**src/rtl/trdb_pkg.sv**
```systemverilog
// Shared types and constants for the trace encoder branch-map path.
package trdb_pkg;

    localparam int unsigned BMAP_LEN   = 31;
    localparam int unsigned BMAP_CNT_W = 5;

    // Controller state: IDLE holds no snapshot, HOLD offers one to the emitter.
    typedef enum logic [0:0] {
        StIdle = 1'b0,
        StHold = 1'b1
    } bmap_ctrl_state_e;

    // Why the map content was emitted.
    typedef enum logic [1:0] {
        ReasonFull    = 2'd0,
        ReasonSync    = 2'd1,
        ReasonTimeout = 2'd2
    } bmap_reason_e;

    typedef struct packed {
        logic [BMAP_LEN-1:0]   map;
        logic [BMAP_CNT_W-1:0] branches;
        bmap_reason_e          reason;
    } bmap_pkt_t;

endpackage

```
**src/rtl/trdb_bmap_snapshot.sv**
```systemverilog
// One-entry holding register for a captured branch map. The FSM in the
// controller owns the valid flag. A load while a snapshot is being
// accepted replaces it in place, which gives back-to-back emission.
module trdb_bmap_snapshot
    import trdb_pkg::*;
#(
    parameter int unsigned MAP_LEN = BMAP_LEN,
    parameter int unsigned CNT_W   = BMAP_CNT_W
) (
    input  logic               clk_i,
    input  logic               rst_i,
    input  logic               load_i,
    input  logic [MAP_LEN-1:0] map_i,
    input  logic [CNT_W-1:0]   branches_i,
    input  bmap_reason_e       reason_i,
    output logic [MAP_LEN-1:0] map_o,
    output logic [CNT_W-1:0]   branches_o,
    output bmap_reason_e       reason_o
);

    logic [MAP_LEN-1:0] map_q, map_d;
    logic [CNT_W-1:0]   branches_q, branches_d;
    bmap_reason_e       reason_q, reason_d;

    // Next-state: take the new snapshot on load, otherwise hold.
    always_comb begin
        map_d      = map_q;
        branches_d = branches_q;
        reason_d   = reason_q;
        if (load_i) begin
            map_d      = map_i;
            branches_d = branches_i;
            reason_d   = reason_i;
        end
    end

    // Snapshot storage; cleared on reset so a discarded packet leaves no trace.
    always_ff @(posedge clk_i or posedge rst_i) begin
        if (rst_i) begin
            map_q      <= '0;
            branches_q <= '0;
            reason_q   <= ReasonFull;
        end else begin
            map_q      <= map_d;
            branches_q <= branches_d;
            reason_q   <= reason_d;
        end
    end

    assign map_o      = map_q;
    assign branches_o = branches_q;
    assign reason_o   = reason_q;

endmodule

```
**src/rtl/trdb_branch_map_ctrl.sv**
```systemverilog
// Branch-map controller: forwards retired branches into the map, decides
// when the map must be emitted, snapshots it for the packet emitter and
// flushes the map the cycle after capture.
// Optional idle-timeout emission is enabled by defining TRDB_BMAP_CTRL_TIMEOUT_EN.
module trdb_branch_map_ctrl
    import trdb_pkg::*;
#(
    parameter int unsigned MAP_LEN        = BMAP_LEN,
    parameter int unsigned CNT_W          = BMAP_CNT_W,
    parameter int unsigned TIMEOUT_CYCLES = 255
) (
    input  logic               clk_i,
    input  logic               rst_i,
    input  logic               branch_valid_i,
    input  logic               branch_taken_i,
    input  logic               sync_req_i,
    output logic               bm_valid_o,
    output logic               bm_taken_o,
    output logic               bm_flush_o,
    input  logic [MAP_LEN-1:0] bm_map_i,
    input  logic [CNT_W-1:0]   bm_branches_i,
    output logic               pkt_valid_o,
    input  logic               pkt_ready_i,
    output logic [MAP_LEN-1:0] pkt_map_o,
    output logic [CNT_W-1:0]   pkt_branches_o,
    output logic [1:0]         pkt_reason_o,
    output logic               stall_o,
    output logic               overflow_o
);

    bmap_ctrl_state_e state_q, state_d;
    logic             flush_q, flush_d;
    logic             full_q, full_d;
    logic             sync_q, sync_d;
    logic             overflow_q, overflow_d;

    logic             drop;
    logic             eval;
    logic             map_full;
    logic             map_empty;
    logic             trig_full;
    logic             trig_sync;
    logic             trig_timeout;
    logic             trigger;
    logic             capture;
    bmap_reason_e     reason;
    bmap_reason_e     snap_reason;

    // The map inputs are next-state views; the flush cycle shows post-flush
    // contents, so triggers are only evaluated outside it.
    assign eval      = ~flush_q;
    assign map_full  = (bm_branches_i == CNT_W'(MAP_LEN));
    assign map_empty = (bm_branches_i == '0);

    // Only registered state gates the write, so no loop forms through the map.
    assign drop       = full_q & ~flush_q;
    assign bm_valid_o = branch_valid_i & ~drop;
    assign bm_taken_o = branch_taken_i;
    assign bm_flush_o = flush_q;

    assign trig_full = eval & map_full;
    assign trig_sync = eval & (sync_q | sync_req_i) & ~map_empty;

`ifdef TRDB_BMAP_CTRL_TIMEOUT_EN
    localparam int unsigned TO_W = $clog2(TIMEOUT_CYCLES + 1);

    logic [TO_W-1:0] to_cnt_q, to_cnt_d;

    // Idle counter: runs while the map holds branches, saturates at the threshold.
    always_comb begin
        to_cnt_d = to_cnt_q;
        if (capture || flush_q) begin
            to_cnt_d = '0;
        end else if (!map_empty && (to_cnt_q != TO_W'(TIMEOUT_CYCLES))) begin
            to_cnt_d = to_cnt_q + 1'b1;
        end
    end

    // Idle counter register.
    always_ff @(posedge clk_i or posedge rst_i) begin
        if (rst_i) begin
            to_cnt_q <= '0;
        end else begin
            to_cnt_q <= to_cnt_d;
        end
    end

    assign trig_timeout = eval & ~map_empty & (to_cnt_q == TO_W'(TIMEOUT_CYCLES));
`else
    assign trig_timeout = 1'b0;
`endif

    assign trigger = trig_full | trig_sync | trig_timeout;
    // A held snapshot can be replaced only in the cycle the emitter takes it.
    assign capture = trigger & ((state_q == StIdle) | pkt_ready_i);

    // Reason selection, FULL beats SYNC beats TIMEOUT.
    always_comb begin
        reason = ReasonTimeout;
        if (trig_full) begin
            reason = ReasonFull;
        end else if (trig_sync) begin
            reason = ReasonSync;
        end
    end

    // Flag next-state: flush pulse, full tracking, pending sync, sticky overflow.
    always_comb begin
        flush_d    = capture;
        full_d     = map_full & ~capture;
        overflow_d = overflow_q | (branch_valid_i & drop);
        sync_d     = sync_q | sync_req_i;
        if (capture) begin
            sync_d = 1'b0;
        end else if (eval && map_empty) begin
            // Nothing to emit, so the request is already satisfied.
            sync_d = 1'b0;
        end
    end

    // Flag registers.
    always_ff @(posedge clk_i or posedge rst_i) begin
        if (rst_i) begin
            flush_q    <= 1'b0;
            full_q     <= 1'b0;
            sync_q     <= 1'b0;
            overflow_q <= 1'b0;
        end else begin
            flush_q    <= flush_d;
            full_q     <= full_d;
            sync_q     <= sync_d;
            overflow_q <= overflow_d;
        end
    end

    // FSM state register.
    always_ff @(posedge clk_i or posedge rst_i) begin
        if (rst_i) begin
            state_q <= StIdle;
        end else begin
            state_q <= state_d;
        end
    end

    // FSM next state.
    always_comb begin
        state_d = state_q;
        unique case (state_q)
            StIdle: begin
                if (capture) begin
                    state_d = StHold;
                end
            end
            StHold: begin
                if (!capture && pkt_ready_i) begin
                    state_d = StIdle;
                end
            end
            default: state_d = StIdle;
        endcase
    end

    // FSM outputs.
    always_comb begin
        pkt_valid_o = (state_q == StHold);
        stall_o     = full_q & (state_q == StHold);
        overflow_o  = overflow_q;
    end

    trdb_bmap_snapshot #(
        .MAP_LEN (MAP_LEN),
        .CNT_W   (CNT_W)
    ) u_snapshot (
        .clk_i      (clk_i),
        .rst_i      (rst_i),
        .load_i     (capture),
        .map_i      (bm_map_i),
        .branches_i (bm_branches_i),
        .reason_i   (reason),
        .map_o      (pkt_map_o),
        .branches_o (pkt_branches_o),
        .reason_o   (snap_reason)
    );

    assign pkt_reason_o = snap_reason;

endmodule

```
**config.mk**
```make
export PLATFORM = asap7
export DESIGN_NAME = trdb_branch_map_ctrl
export DESIGN_NICKNAME = d
export VERILOG_FILES = /design/src/rtl/trdb_pkg.sv /design/src/rtl/trdb_bmap_snapshot.sv /design/src/rtl/trdb_branch_map_ctrl.sv
export SDC_FILE = /design/constraint.sdc
export NUM_CORES = 1
export LEC_CHECK = 0
export ABC_CLOCK_PERIOD_IN_PS = 482
export BUFFER_PORTS_ARGS = -buffer_cell BUFx2_ASAP7_75t_R
export CAP_MARGIN = 20
export CORE_UTILIZATION = 47
export CORNER = WC
export CTS_CLUSTER_SIZE = 24
export DETAILED_ROUTE_END_ITERATION = 12
export GPL_ROUTABILITY_DRIVEN = 0
export PLACE_DENSITY = 0.86
export SETUP_SLACK_MARGIN = 15.0
export SKIP_CTS_REPAIR_TIMING = 1
export SLEW_MARGIN = 20
export SYNTH_ARGS = -nofsm -noshare
export SYNTH_HDL_FRONTEND = slang
export SYNTH_HIERARCHICAL = 1
export SYNTH_MINIMUM_KEEP_SIZE = 0
export SYNTH_SLANG_ARGS = --single-unit
```
**constraint.sdc**
```tcl
# times in ps, capacitances in fF
create_clock -name clk_i -period 482 [get_ports clk_i]
set_input_delay 96.4 -clock clk_i [delete_from_list [all_inputs] [get_ports clk_i]]
set_output_delay 96.4 -clock clk_i [all_outputs]
set_load 10 [all_outputs]
```
**asap7_excerpts/config.mk**
```make
# Excerpt of asap7/config.mk
# The design's config.mk overrides what is set with ?=.
export DONT_USE_CELLS          = *x1p*_ASAP7* *xp*_ASAP7*
export DONT_USE_CELLS          += SDF* ICG*
export IO_PLACER_H             ?= M4
export IO_PLACER_V             ?= M5
export MIN_ROUTING_LAYER       ?= M2
export MIN_CLK_ROUTING_LAYER   ?= M4
export MAX_ROUTING_LAYER       ?= M7
```
**asap7_excerpts/tech.lef**
```lef
# Excerpt of asap7/lef/asap7_tech_1x_201209.lef
LAYER M1
  TYPE ROUTING ;
  DIRECTION VERTICAL ;
  PITCH 0.036 ;
  WIDTH 0.018 ;
END M1
LAYER M2
  TYPE ROUTING ;
  DIRECTION HORIZONTAL ;
  WIDTH 0.018 ;
  PITCH 0.045 0.036 ;
END M2
LAYER M3
  TYPE ROUTING ;
  DIRECTION VERTICAL ;
  PITCH 0.036 ;
  WIDTH 0.018 ;
END M3
LAYER M4
  TYPE ROUTING ;
  DIRECTION HORIZONTAL ;
  PITCH 0.048 ;
  WIDTH 0.024 ;
END M4
LAYER M5
  TYPE ROUTING ;
  DIRECTION VERTICAL ;
  PITCH 0.048 ;
  WIDTH 0.024 ;
END M5
LAYER M6
  TYPE ROUTING ;
  DIRECTION HORIZONTAL ;
  PITCH 0.064 ;
  WIDTH 0.032 ;
END M6
LAYER M7
  TYPE ROUTING ;
  DIRECTION VERTICAL ;
  PITCH 0.064 ;
  WIDTH 0.032 ;
  TYPE ROUTING ;
  DIRECTION VERTICAL ;
END M7
# Excerpt of asap7/lef/asap7sc7p5t_28_R_1x_220121a.lef
SITE asap7sc7p5t
  CLASS CORE ;
  SIZE 0.054 BY 0.270 ;
END asap7sc7p5t
```
**asap7_excerpts/setRC.tcl**
```tcl
# Excerpt of asap7/setRC.tcl
# kohm/um and fF/um, for estimates until the routed wires are extracted.
set_layer_rc -layer M2 -resistance 4.62311E-02 -capacitance 1.84542E-01
set_layer_rc -layer M3 -resistance 3.63251E-02 -capacitance 1.53955E-01
set_layer_rc -layer M4 -resistance 2.03083E-02 -capacitance 1.89434E-01
set_layer_rc -layer M5 -resistance 1.93005E-02 -capacitance 1.71593E-01
set_layer_rc -layer M6 -resistance 1.18619E-02 -capacitance 1.76146E-01
set_layer_rc -layer M7 -resistance 1.25311E-02 -capacitance 1.47030E-01
set_wire_rc -signal -resistance 3.23151E-02 -capacitance 1.73323E-01
set_wire_rc -clock -resistance 5.13971E-02 -capacitance 1.44549E-01
```
**asap7_excerpts/cells.lib**
```liberty
/* Excerpt of the cell library that the flow read, with its values unchanged. It holds, for a
   selection of cell families, the type with the most instances after synthesis of the first run.
   Some cells of the worst setup path after synthesis of the first run are included. Delay tables
   are given for some arcs of that path, cut to the rows and columns near its slews and loads. The
   other tables are samples, cut to their first index points. Units and nominal conditions, the same
   in each file, are given once. Everything else is left out. */
/* asap7/lib/NLDM/asap7sc7p5t_INVBUF_RVT_SS_nldm_220122.lib.gz */
library (asap7sc7p5t_INVBUF_RVT_SS_nldm_211120) {
  delay_model : table_lookup;
  capacitive_load_unit (1,ff);
  leakage_power_unit : "1pW";
  time_unit : "1ps";
  voltage_unit : "1V";
  nom_temperature : 100;
  nom_voltage : 0.63;
  operating_conditions (PVT_0P63V_100C) {
    process : 1;
    temperature : 100;
    voltage : 0.63;
  }
  lu_table_template (delay_template_7x7_x1) {
    variable_1 : input_net_transition;
    variable_2 : total_output_net_capacitance;
  }
  cell (BUFx12f_ASAP7_75t_R) {
    area : 0.26244;
    pin (Y) {
      direction : output;
      function : "A";
      timing () {
        related_pin : "A";
        timing_sense : positive_unate;
        timing_type : combinational;
        cell_fall (delay_template_7x7_x1) {
          index_1 ("20, 40");
          index_2 ("5.76, 11.52, 23.04");
          values ( \
            "29.0593, 32.5401, 38.3437", \
            "35.9052, 39.4659, 45.3064" \
          );
        }
      }
    }
    pin (A) {
      direction : input;
      capacitance : 2.17579;
    }
  }
  cell (INVx1_ASAP7_75t_R) {
    area : 0.04374;
    leakage_power () {
      value : 707.158;
    }
    pin (Y) {
      direction : output;
      function : "!A";
    }
    pin (A) {
      direction : input;
      capacitance : 0.578766;
    }
  }
  cell (INVx2_ASAP7_75t_R) {
    area : 0.05832;
    pin (Y) {
      direction : output;
      function : "!A";
      timing () {
        related_pin : "A";
        timing_sense : negative_unate;
        timing_type : combinational;
        cell_rise (delay_template_7x7_x1) {
          index_1 ("40, 80");
          index_2 ("11.52, 23.04");
          values ( \
            "54.5015, 91.3986", \
            "69.9361, 106.631" \
          );
        }
      }
    }
    pin (A) {
      direction : input;
      capacitance : 1.10936;
    }
  }
}
/* asap7/lib/NLDM/asap7sc7p5t_OA_RVT_SS_nldm_211120.lib.gz */
library (asap7sc7p5t_OA_RVT_SS_nldm_211120) {
  cell (OA21x2_ASAP7_75t_R) {
    area : 0.10206;
    leakage_power () {
      value : 2495.68;
    }
    pin (Y) {
      direction : output;
      function : "(A1 * B) + (A2 * B)";
    }
    pin (A1) {
      direction : input;
      capacitance : 0.513005;
    }
    pin (A2) {
      direction : input;
      capacitance : 0.542924;
    }
    pin (B) {
      direction : input;
      capacitance : 0.531608;
    }
  }
}
/* asap7/lib/NLDM/asap7sc7p5t_SEQ_RVT_SS_nldm_220123.lib */
library (asap7sc7p5t_SEQ_RVT_SS_nldm_220123) {
  lu_table_template (delay_template_7x7) {
    variable_1 : input_net_transition;
    variable_2 : total_output_net_capacitance;
  }
  power_lut_template (passive_power_template_7x1) {
    variable_1 : input_transition_time;
  }
  cell (DFFASRHQNx1_ASAP7_75t_R) {
    area : 0.37908;
    leakage_power () {
      value : 4004.39;
    }
    pin (QN) {
      direction : output;
      function : "IQN";
      timing () {
        related_pin : "CLK";
        timing_sense : non_unate;
        timing_type : rising_edge;
        cell_fall (delay_template_7x7) {
          index_1 ("5, 10");
          index_2 ("2.88, 5.76");
          values ( \
            "103.894, 124.444", \
            "105.75, 126.286" \
          );
        }
      }
    }
    pin (CLK) {
      direction : input;
      capacitance : 0.433982;
      internal_power () {
        when : "(!D * !RESETN * !SETN * !QN)";
        rise_power (passive_power_template_7x1) {
          index_1 ("5, 10, 20");
          values ( \
            "0.212268, 0.210696, 0.208206" \
          );
        }
      }
    }
    pin (D) {
      direction : input;
      capacitance : 0.527811;
    }
    pin (RESETN) {
      direction : input;
      capacitance : 0.704025;
    }
    pin (SETN) {
      direction : input;
      capacitance : 1.02641;
    }
    ff (IQN,IQNN) {
      clear : "!SETN";
      clocked_on : "CLK";
      next_state : "!D";
      preset : "!RESETN";
    }
  }
}
/* asap7/lib/NLDM/asap7sc7p5t_SIMPLE_RVT_SS_nldm_211120.lib.gz */
library (asap7sc7p5t_SIMPLE_RVT_SS_nldm_211120) {
  lu_table_template (delay_template_7x7_x1) {
    variable_1 : input_net_transition;
    variable_2 : total_output_net_capacitance;
  }
  cell (NAND2x1_ASAP7_75t_R) {
    area : 0.08748;
    pin (Y) {
      direction : output;
      function : "(!A) + (!B)";
      timing () {
        related_pin : "A";
        timing_sense : negative_unate;
        timing_type : combinational;
        cell_rise (delay_template_7x7_x1) {
          index_1 ("10, 20, 40");
          index_2 ("0.72, 1.44");
          values ( \
            "16.7544, 21.5823", \
            "20.3222, 25.1208", \
            "27.0473, 32.5429" \
          );
        }
      }
    }
    pin (A) {
      direction : input;
      capacitance : 0.924899;
    }
    pin (B) {
      direction : input;
      capacitance : 0.924444;
    }
  }
}
```
**Cells and area after synthesis of the first run, for the excerpt's cell types**

Cells by type:

| library cell | number | total area (um^2) |
|---|---|---|
| INVx1 | 83 | 3.630 |
| DFFASRHQNx1 | 43 | 16.300 |
| OA21x2 | 43 | 4.389 |
| NAND2x1 | 39 | 3.412 |
| BUFx12f | 1 | 0.262 |
| INVx2 | 1 | 0.058 |
| types not in the excerpt (12) | 21 | 1.939 |
| all cells | 231 | 29.991 |

**Cell delays on the worst setup path before layout of the first run**

Ideal clock, no wire load.

- Path type: reg2reg
- Launch clock arrival: 0.0 ps

Arcs:

| library cell | arc | edge in and out | input slew (ps) | load (fF) | arc delay (ps) | arrival at the output (ps) |
|---|---|---|---|---|---|---|
| DFFASRHQNx1 | CLK to QN | rise to fall | 0.0 | 3.79 | 108.5 | 108.5 |
| INVx2 | A to Y | fall to rise | 68.6 | 12.49 | 68.6 | 177.1 |
| NOR2x1 | A to Y | rise to fall | 98.5 | 1.48 | 42.7 | 219.8 |
| OA21x2 | B to Y | fall to fall | 42.5 | 3.24 | 43.5 | 263.3 |
| BUFx6f | A to Y | fall to fall | 26.8 | 9.29 | 38.0 | 301.3 |
| BUFx12f | A to Y | fall to fall | 23.0 | 8.92 | 32.0 | 333.3 |
| NAND2x1 | A to Y | fall to rise | 15.7 | 0.53 | 17.5 | 350.8 |
| OA21x2 | B to Y | rise to rise | 19.1 | 0.53 | 31.3 | 382.2 |

- Arrival time: 382.2 ps
- Data required time: 446.5 ps
- Path slack: 64.4 ps

==> flow_metrics.env, run 1 <==
export IMPL_preCtsSetupSlack_ps=32.55
export IMPL_synth_cell_types=18
export IMPL_clk_latency_ps=77
export IMPL_p_switching_w=0.0002662
export IMPL_cts_buffers_inserted=5
export IMPL_cp_startpoint="bm_flush_o$_DFF_PP0_"
export IMPL_grt_util_m4=0.03451
export IMPL_hold_viol=0
export IMPL_crit_end="bm_valid_o"
export IMPL_crit_chain="INVx2 -> OA21x2 -> BUFx2"
export IMPL_die_w_um=9.988
export IMPL_rr_endpoint="u_snapshot/map_o[18]$_DFFE_PP0P_"
export IMPL_setup_ws_ps=39.58
export IMPL_fin_worst_skew_ps=6.754
export IMPL_area_growth_pct=33.20
export IMPL_vias=2161
export IMPL_use_m3=0.1374
export IMPL_die_area_sq_um=99.76
export IMPL_cts_tree="done"
export IMPL_clock_path_buffers=2
export IMPL_seq_area_frac_synth=0.5435
export IMPL_worstSetupStartpointType="flip-flop"
export IMPL_rrSetupSlack_ps=81
export IMPL_drt_total_wl_um=528
export IMPL_cts_sinks=43
export IMPL_seq_power_share=0.294
export IMPL_power_density_nw_per_um2=13300
export IMPL_ir_worst_vdd_mv=2.581
export IMPL_via_per_inst=5.207
export IMPL_dp_hpwl_um=429.2
export IMPL_grt_max_degree=40
export IMPL_crit_arrival_ps=346
export IMPL_wire_per_inst_um=1.272
export IMPL_io_buffers=83
export IMPL_grt_pass1_vias=2120
export IMPL_cts_root_buf="BUFx2"
export IMPL_switching_share=0.5010
export IMPL_start_util=0.4825
export IMPL_die_h_um=9.988
export IMPL_fin_crit_ps=442.4
export IMPL_cts_reportedPaths_clkPinSlew_ps=52
export IMPL_yosys_warnings=33
export IMPL_synth_seq_cells=43
export IMPL_diodes=0
export IMPL_grt_busiest_layer="M3"
export IMPL_critical_path_class="reg2out"
export IMPL_cp_required_ps=386
export IMPL_grt_first_pass_wirelength_um=880
export IMPL_rows=29
export IMPL_r2r_cells=6
export IMPL_syn_area_sq_um=29.99
export IMPL_slowest_delay_ps=131
export IMPL_reg2reg_from="bm_flush_o$_DFF_PP0_"
export IMPL_tightest_slew_ps=99.29
export IMPL_dp_cells=406
export IMPL_dr_pass1_iters=2
export IMPL_antenna_left=0
export IMPL_slew_headroom=0.6897
export IMPL_syn_inst=231
export IMPL_layout_drive_gt1_share=0.3950
export IMPL_ios=86
export IMPL_grt_use_m2=0.1255
export IMPL_fin_cells=415
export IMPL_drv_slew=0
export IMPL_cp_slowest_cell="DFFASRHQNx1"
export IMPL_synthesis_area_per_instance_sq_um=0.1298
export IMPL_clockPowerShare=0.084
export IMPL_drc=0
export IMPL_grt_overflow=0
export IMPL_max_cap_violations=0
export IMPL_mostFrequentLayoutCells="BUFx2 (88), INVx1 (82), OA21x2 (43), DFFASRHQNx1 (43), TIEHIx1 (43)"
export IMPL_power_leakage_nw=342.0
export IMPL_grt_usage=0.06798
export IMPL_htree_levels=2
export IMPL_intPower_w=0.0002649
export IMPL_setup_viol=0
export IMPL_run_status="finished, final reports clean"
export IMPL_setup_tns_final_ps=0
export IMPL_end_kind="output pin"
export IMPL_first_iter_violations=23
export IMPL_holdWs_ps=25.78
export IMPL_hold_path_class="in2async"
export IMPL_p_comb_frac=0.622
export IMPL_path_max_fanout=5
export IMPL_period_share=0.9179
export IMPL_fp_coreArea_sq_um=62.15
export IMPL_final_net_count=399
export IMPL_rsz0062_at_grt="no"
export IMPL_clock_fmax_mhz=2260
export IMPL_mostFrequentLayoutCell="BUFx2"
[per-layer routing]
layer / up-vias / share of wire / wire [um]
M7: - / 0 / 0
M6: 0 / 0 / 0
M5: 0 / 0.081 / 43
M4: 56 / 0.11 / 59
M3: 137 / 0.48 / 254
M2: 1107 / 0.32 / 170
M1: 861 / - / -
[worst max-delay path, delay by kind of cell (launching register included)]
kind            cells  cell delay [ps]
buf+inv             2               96
compound gates      1               40
flops               1              131
[per-stage QoR]
step,util,total power [W],instance area [sq um]
after floorplan,-,0.0004392,31.78
after global placement,0.6251,0.0004878,38.86
after detailed placement,0.6251,0.0004909,38.86
after CTS,0.6371,0.0005340,39.60
after global routing,0.6427,0.0005479,39.95
final,0.6427,0.0005314,39.95
[power by group through the flow]
stage               Clock [W]  Sequential (W)  Combinational, W
finish              0.0000444        0.000156          0.000331
global route        0.0000477        0.000158          0.000342
CTS                 0.0000452        0.000157          0.000332
detailed placement          0        0.000160          0.000331
global placement            0        0.000159          0.000329
floorplan                   0        0.000158          0.000281
[worst min-delay path by stage]
stage                               startpoint                    to  slack [ps]  depth (start not counted)
after floorplan           overflow_o$_DFF_PP0_  overflow_o$_DFF_PP0_          78                          1
after global placement    overflow_o$_DFF_PP0_  overflow_o$_DFF_PP0_          81                          1
after detailed placement  overflow_o$_DFF_PP0_  overflow_o$_DFF_PP0_          84                          1
after CTS                                rst_i  overflow_o$_DFF_PP0_          24                          2
after global routing                     rst_i  overflow_o$_DFF_PP0_          21                          2
final                                    rst_i  bm_flush_o$_DFF_PP0_          26                          2
[kinds of logic after synthesis]
kind of cell,count (synthesis),share of synthesized area
compound gates,46,0.1585
buf+inv,93,0.1556
flops,43,0.5435
simple gates,47,0.1395
other cells,2,0.002917
[synth_stat cells, drive strengths merged]
library cell,number,area share
OR5,1,0.0039
DFFASRHQN,43,0.54
OA21,43,0.15
AND3,1,0.0034
NAND2,39,0.11
TIEHI,2,0.0029
OAI21,1,0.0039
NOR2,4,0.012
OR3,1,0.0029
BUF,9,0.033
INV,84,0.12
AO21,1,0.0029
AND5,1,0.0039
AO221,1,0.0053
[final cells by class]
class                   instances  area [sq um]
repair buffers                 87         6.692
flip-flops and latches         43         16.30
tie cells                      43         1.881
fillers                       355         22.21
inverters                      84         3.703
multi-input cells              93         8.938
clock buffers                   7        0.7436
well taps                      58         1.691
[sequential cells by signal, summed over array words and instances (netlist names)]
register               flops
u_snapshot/branches_o      5
pkt_valid_o                1
bm_flush_o                 1
u_snapshot/map_o          31
overflow_o                 1
full_q                     1
u_snapshot/reason_o        2
sync_q                     1
(Power assumes the default switching activity.)
==> inputs of run 2 (changes only) <==
--- a/config.mk
+++ b/config.mk
@@ -8,12 +8,14 @@
 export ABC_CLOCK_PERIOD_IN_PS = 482
 export BUFFER_PORTS_ARGS = -buffer_cell BUFx2_ASAP7_75t_R
 export CAP_MARGIN = 20
-export CORE_UTILIZATION = 47
+export CELL_PAD_IN_SITES_DETAIL_PLACEMENT = 2
+export CELL_PAD_IN_SITES_GLOBAL_PLACEMENT = 2
+export CORE_UTILIZATION = 31
 export CORNER = WC
 export CTS_CLUSTER_SIZE = 24
 export DETAILED_ROUTE_END_ITERATION = 12
 export GPL_ROUTABILITY_DRIVEN = 0
-export PLACE_DENSITY = 0.86
+export PLACE_DENSITY = 0.9
 export SETUP_SLACK_MARGIN = 15.0
 export SKIP_CTS_REPAIR_TIMING = 1
 export SLEW_MARGIN = 20
==> run 2 against run 1 <==
- core utilization is 22 points lower
- power is 0.33% higher
- critical endpoint unchanged
- largest cell class unchanged
- wire length up 19%
- first-iteration DRC count fell by 43%
- clock power is 3% higher
==> flow_metrics.env, run 2 (synthesis results as in run 1) <==
export IMPL_max_cap_violations=0
export IMPL_hold_path_class="in2async"
export IMPL_crit_buf_inv=2
export IMPL_crit_chain="INVx2 -> OA21x2 -> BUFx2"
export IMPL_p_comb_frac=0.621
export IMPL_cts_buffers_inserted=5
export IMPL_setup_viol=0
export IMPL_die_area_sq_um=140.1
export IMPL_multi_input_area_sq_um=8.938
export IMPL_grt_max_degree=39
export IMPL_largest_register_ff_count=31
export IMPL_grt_usage=0.05792
export IMPL_fp_coreArea_sq_um=95.00
export IMPL_register_area_sq_um=16.30
export IMPL_mostFrequentLayoutCell="BUFx2"
export IMPL_final_net_count=398
export IMPL_first_iter_violations=13
export IMPL_io_buffers=83
export IMPL_diodes=0
export IMPL_setup_tns_final_ps=0
export IMPL_vias=2080
export IMPL_antenna_left=0
export IMPL_start_util=0.3157
export IMPL_grt_pass1_vias=2314
export IMPL_cp_top_family="flip-flops"
export IMPL_worstSetupStartpointType="flip-flop"
export IMPL_slowest_delay_ps=131
export IMPL_period_share=0.9163
export IMPL_ios=86
export IMPL_dr_pass1_iters=2
export IMPL_clock_path_buffers=2
export IMPL_post_route_util=0.4225
export IMPL_p_switching_w=0.0002677
export IMPL_tightest_slew_ps=169.8
export IMPL_critical_path_class="reg2out"
export IMPL_cts_tree="done"
export IMPL_cp_slowest_cell="DFFASRHQNx1"
export IMPL_rsz0062_at_grt="no"
export IMPL_end_kind="output pin"
export IMPL_layout_drive_gt1_share=0.3950
export IMPL_seq_power_share=0.294
export IMPL_die_w_um=11.84
export IMPL_area_growth_pct=33.84
export IMPL_crit_arrival_ps=345
export IMPL_switching_share=0.5021
export IMPL_htree_levels=2
export IMPL_die_h_um=11.84
export IMPL_drv_slew=0
export IMPL_cp_required_ps=386
export IMPL_r2r_cells=6
export IMPL_dp_hpwl_um=520.1
export IMPL_via_per_inst=4.848
export IMPL_reg2reg_from="bm_flush_o$_DFF_PP0_"
export IMPL_slew_headroom=0.4695
export IMPL_setup_ws_ps=40.33
export IMPL_cts_reportedPaths_clkPinSlew_ps=59
export IMPL_run_status="finished, final reports clean"
export IMPL_clockPowerShare=0.086
export IMPL_holdWs_ps=24.53
export IMPL_rrSetupSlack_ps=86
export IMPL_cts_sinks=43
export IMPL_drc=0
export IMPL_fin_worst_skew_ps=9.500
export IMPL_num_fill_cells=665
export IMPL_clk_latency_ps=79
export IMPL_drt_total_wl_um=626
export IMPL_power_density_nw_per_um2=13280
export IMPL_power_w=0.0005331
export IMPL_hold_viol=0
export IMPL_cts_root_buf="BUFx2"
export IMPL_mostFrequentLayoutCells="BUFx2 (90), INVx1 (82), OA21x2 (43), DFFASRHQNx1 (43), TIEHIx1 (43)"
export IMPL_preCtsSetupSlack_ps=28.70
export IMPL_rows=36
export IMPL_path_max_fanout=5
export IMPL_power_leakage_nw=336.5
export IMPL_grt_overflow=0
export IMPL_clock_fmax_mhz=2264
export IMPL_grt_first_pass_wirelength_um=1039
export IMPL_ir_worst_vdd_mv=2.957
export IMPL_intPower_w=0.0002651
export IMPL_fin_crit_ps=441.7
export IMPL_rr_endpoint="u_snapshot/map_o[20]$_DFFE_PP0P_"
export IMPL_wire_per_inst_um=1.459
run 2: cell types whose count changed in the layout (fill, tap and decap cells not counted):
| cell | before | now |
|---|---|---|
| BUFx10 | 2 | 0 |
| BUFx2 | 88 | 90 |
| BUFx6f | 3 | 2 |
| BUFx8 | 1 | 2 |
| INVx2 | 2 | 1 |
| INVx3 | 0 | 1 |
run 2: worst max path at each step:
stage,slack [ps],start,to,cells after the start
after floorplan,64,bm_flush_o$_DFF_PP0_,u_snapshot/branches_o[0]$_DFFE_PP0P_,7
after global placement,35,bm_branches_i[1],u_snapshot/map_o[18]$_DFFE_PP0P_,7
after detailed placement,29,bm_branches_i[1],u_snapshot/map_o[26]$_DFFE_PP0P_,7
after CTS,35,bm_flush_o$_DFF_PP0_,bm_valid_o,3
after global routing,20,bm_flush_o$_DFF_PP0_,bm_valid_o,3
final,40,bm_flush_o$_DFF_PP0_,bm_valid_o,3
run 2: final cells by class:
cell class	instances	area share
well taps	72	0.05231
tie cells	43	0.04686
clock buffers	8	0.01961
multi-input cells	93	0.2227
flip-flops and latches	43	0.4061
repair buffers	86	0.1598
inverters	84	0.09263
run 2: layer usage:
metal  track usage  share of wire  up-vias  routed length, um
M7               0              0        -                  0
M6               0              0        0                  0
M5         0.02380          0.078        2                 49
M4         0.02559          0.080       53                 50
M3          0.1267           0.50       98                311
M2          0.1064           0.34     1067                214
M1               -              -      860                  -
run 2: per-stage QoR:
stage | std cells | cell area (sq um)
after floorplan | 272 | 31.78
after global placement | 421 | 39.34
after detailed placement | 421 | 39.34
after CTS | 429 | 40.12
after global routing | 429 | 40.14
final | 429 | 40.14
run 2: power groups by stage:
stage | registers [W] | clock network (W) | logic (W)
5_1_grt | 0.000159 | 0.0000493 | 0.000345
6_report | 0.000157 | 0.0000456 | 0.000331
4_1_cts | 0.000157 | 0.0000470 | 0.000335
3_3_place_gp | 0.000159 | 0 | 0.000331
2_1_floorplan | 0.000158 | 0 | 0.000281
3_5_place_dp | 0.000160 | 0 | 0.000335
==> inputs of run 3 (changes only) <==
--- a/config.mk
+++ b/config.mk
@@ -6,7 +6,7 @@
 export NUM_CORES = 1
 export LEC_CHECK = 0
 export ABC_CLOCK_PERIOD_IN_PS = 482
-export BUFFER_PORTS_ARGS = -buffer_cell BUFx2_ASAP7_75t_R
+export BUFFER_PORTS_ARGS = -buffer_cell BUFx4_ASAP7_75t_R
 export CAP_MARGIN = 20
 export CELL_PAD_IN_SITES_DETAIL_PLACEMENT = 2
 export CELL_PAD_IN_SITES_GLOBAL_PLACEMENT = 2
@@ -16,6 +16,7 @@
 export DETAILED_ROUTE_END_ITERATION = 12
 export GPL_ROUTABILITY_DRIVEN = 0
 export PLACE_DENSITY = 0.9
+export RECOVER_POWER = 100
 export SETUP_SLACK_MARGIN = 15.0
 export SKIP_CTS_REPAIR_TIMING = 1
 export SLEW_MARGIN = 20
==> run 3 against run 2 <==
- largest power group unchanged
- final cell count is 1.2% higher
- setup slack worse by 1.7 ps
- combinational power is 2% higher
- first-iteration DRC count grew to 3.5 times the previous value
- non-clock buffer count is 5 higher
- maximum frequency is 0.37% lower
- sequential power hardly changed
==> flow_metrics.env, run 3 (synthesis results as in run 1) <==
export IMPL_run_status="finished, final reports clean"
export IMPL_power_leakage_nw=363.3
export IMPL_clock_path_buffers=2
export IMPL_slew_headroom=0.5727
export IMPL_mostFrequentLayoutCell="INVx1"
export IMPL_mostFrequentLayoutCells="INVx1 (83), BUFx2 (58), OA21x2 (43), DFFASRHQNx1 (43), TIEHIx1 (43)"
export IMPL_die_w_um=11.84
export IMPL_io_buffers=83
export IMPL_largest_register_ff_count=31
export IMPL_dp_hpwl_um=567.8
export IMPL_grt_max_degree=22
export IMPL_rsz0062_at_grt="no"
export IMPL_power_w=0.0005351
export IMPL_cp_top_family="flip-flops"
export IMPL_crit_chain="INVx2 -> OA21x2 -> BUFx2"
export IMPL_drc=0
export IMPL_r2r_cells=6
export IMPL_slowest_delay_ps=131
export IMPL_dp_cells=426
export IMPL_fp_coreArea_sq_um=95.00
export IMPL_rrSetupSlack_ps=54
export IMPL_critical_path_class="reg2out"
export IMPL_worstSetupStartpointType="flip-flop"
export IMPL_reg2reg_from="bm_flush_o$_DFF_PP0_"
export IMPL_fin_crit_ps=443.3
export IMPL_grt_first_pass_wirelength_um=1068
export IMPL_fin_cells=434
export IMPL_ir_worst_vdd_mv=2.748
export IMPL_wire_per_inst_um=1.521
export IMPL_grt_pass1_vias=2341
export IMPL_final_cell_area_sq_um=41.42
export IMPL_clk_latency_ps=80
export IMPL_vias=2178
export IMPL_antenna_left=0
export IMPL_dr_pass1_iters=3
export IMPL_cts_reportedPaths_clkPinSlew_ps=58
export IMPL_area_growth_pct=38.11
export IMPL_cp_required_ps=386
export IMPL_hold_viol=0
export IMPL_cp_slowest_cell="DFFASRHQNx1"
export IMPL_fin_worst_skew_ps=9.050
export IMPL_grt_overflow=0
export IMPL_cts_buffers_inserted=5
export IMPL_drv_slew=0
export IMPL_cts_root_buf="BUFx2"
export IMPL_htree_levels=2
export IMPL_final_net_count=403
export IMPL_max_cap_violations=0
export IMPL_crit_cells=3
export IMPL_cts_tree="done"
export IMPL_cts_sinks=43
export IMPL_tightest_slew_ps=136.7
export IMPL_setup_tns_final_ps=0
export IMPL_crit_buf_inv=2
export IMPL_clock_fmax_mhz=2256
export IMPL_power_density_nw_per_um2=12920
export IMPL_die_h_um=11.84
export IMPL_die_area_sq_um=140.1
export IMPL_placed_cell_area_sq_um=42.46
export IMPL_rr_endpoint="u_snapshot/map_o[9]$_DFFE_PP0P_"
export IMPL_setup_viol=0
export IMPL_path_max_fanout=5
export IMPL_via_per_inst=5.018
export IMPL_holdWs_ps=31.96
export IMPL_period_share=0.9198
export IMPL_diodes=0
export IMPL_first_iter_violations=45
export IMPL_grt_usage=0.05978
export IMPL_layout_drive_gt1_share=0.4006
export IMPL_rows=36
export IMPL_hold_path_class="in2async"
export IMPL_crit_arrival_ps=347
export IMPL_end_kind="output pin"
export IMPL_start_util=0.3157
export IMPL_ios=86
export IMPL_drt_total_wl_um=660
run 3: final cells by class:
cell class | instances | area, sq um
Clock buffer | 8 | 0.7144
Tap cell | 72 | 2.100
Fill cell | 662 | 53.58
Timing Repair Buffer | 91 | 7.800
Inverter | 84 | 3.689
Sequential cell | 43 | 16.30
Tie cell | 43 | 1.881
Multi-Input combinational cell | 93 | 8.938
run 3: through the flow:
| stage | setup WS (ps) | utilization |
|---|---|---|
| 5_1_grt | 20.28 | 0.4360 |
| 6_report | 38.67 | 0.4360 |
| 4_1_cts | 41.07 | 0.4544 |
| 3_5_place_dp | 15.90 | 0.4469 |
| 2_1_floorplan | 64.35 | - |
| 3_3_place_gp | 20.79 | 0.4426 |
run 3: how the worst max path moves through the flow:
stage | startpoint | end | slack, ps
after floorplan | bm_flush_o$_DFF_PP0_ | u_snapshot/branches_o[0]$_DFFE_PP0P_ | 64
after global placement | bm_branches_i[1] | u_snapshot/map_o[29]$_DFFE_PP0P_ | 21
after detailed placement | bm_branches_i[1] | u_snapshot/map_o[26]$_DFFE_PP0P_ | 16
after CTS | bm_flush_o$_DFF_PP0_ | bm_valid_o | 41
after global routing | bm_flush_o$_DFF_PP0_ | bm_valid_o | 20
final | bm_flush_o$_DFF_PP0_ | bm_valid_o | 39
run 3: worst reg2reg max path, stage delays in order (launching register included):
cell and delay [ps]:
DFFASRHQNx1 131, INVx2 38, NOR2x1 33, OA21x2 42, BUFx2 73, NAND2x1 46, OA21x2 37
run 3: per-layer routing:
metal  track usage  wire length (um)  vias to the layer above
M1               -                 -                      870
M2          0.1096               220                     1146
M3          0.1276               327                      107
M4         0.02675                59                       55
M5         0.02892                52                        0
M6               0                 0                        0
M7               0                 0                        -
run 3: where the power goes:
group          switching [W]  internal, W
sequential         0.0000129     0.000143
combinational       0.000232     0.000104
clock              0.0000245    0.0000182
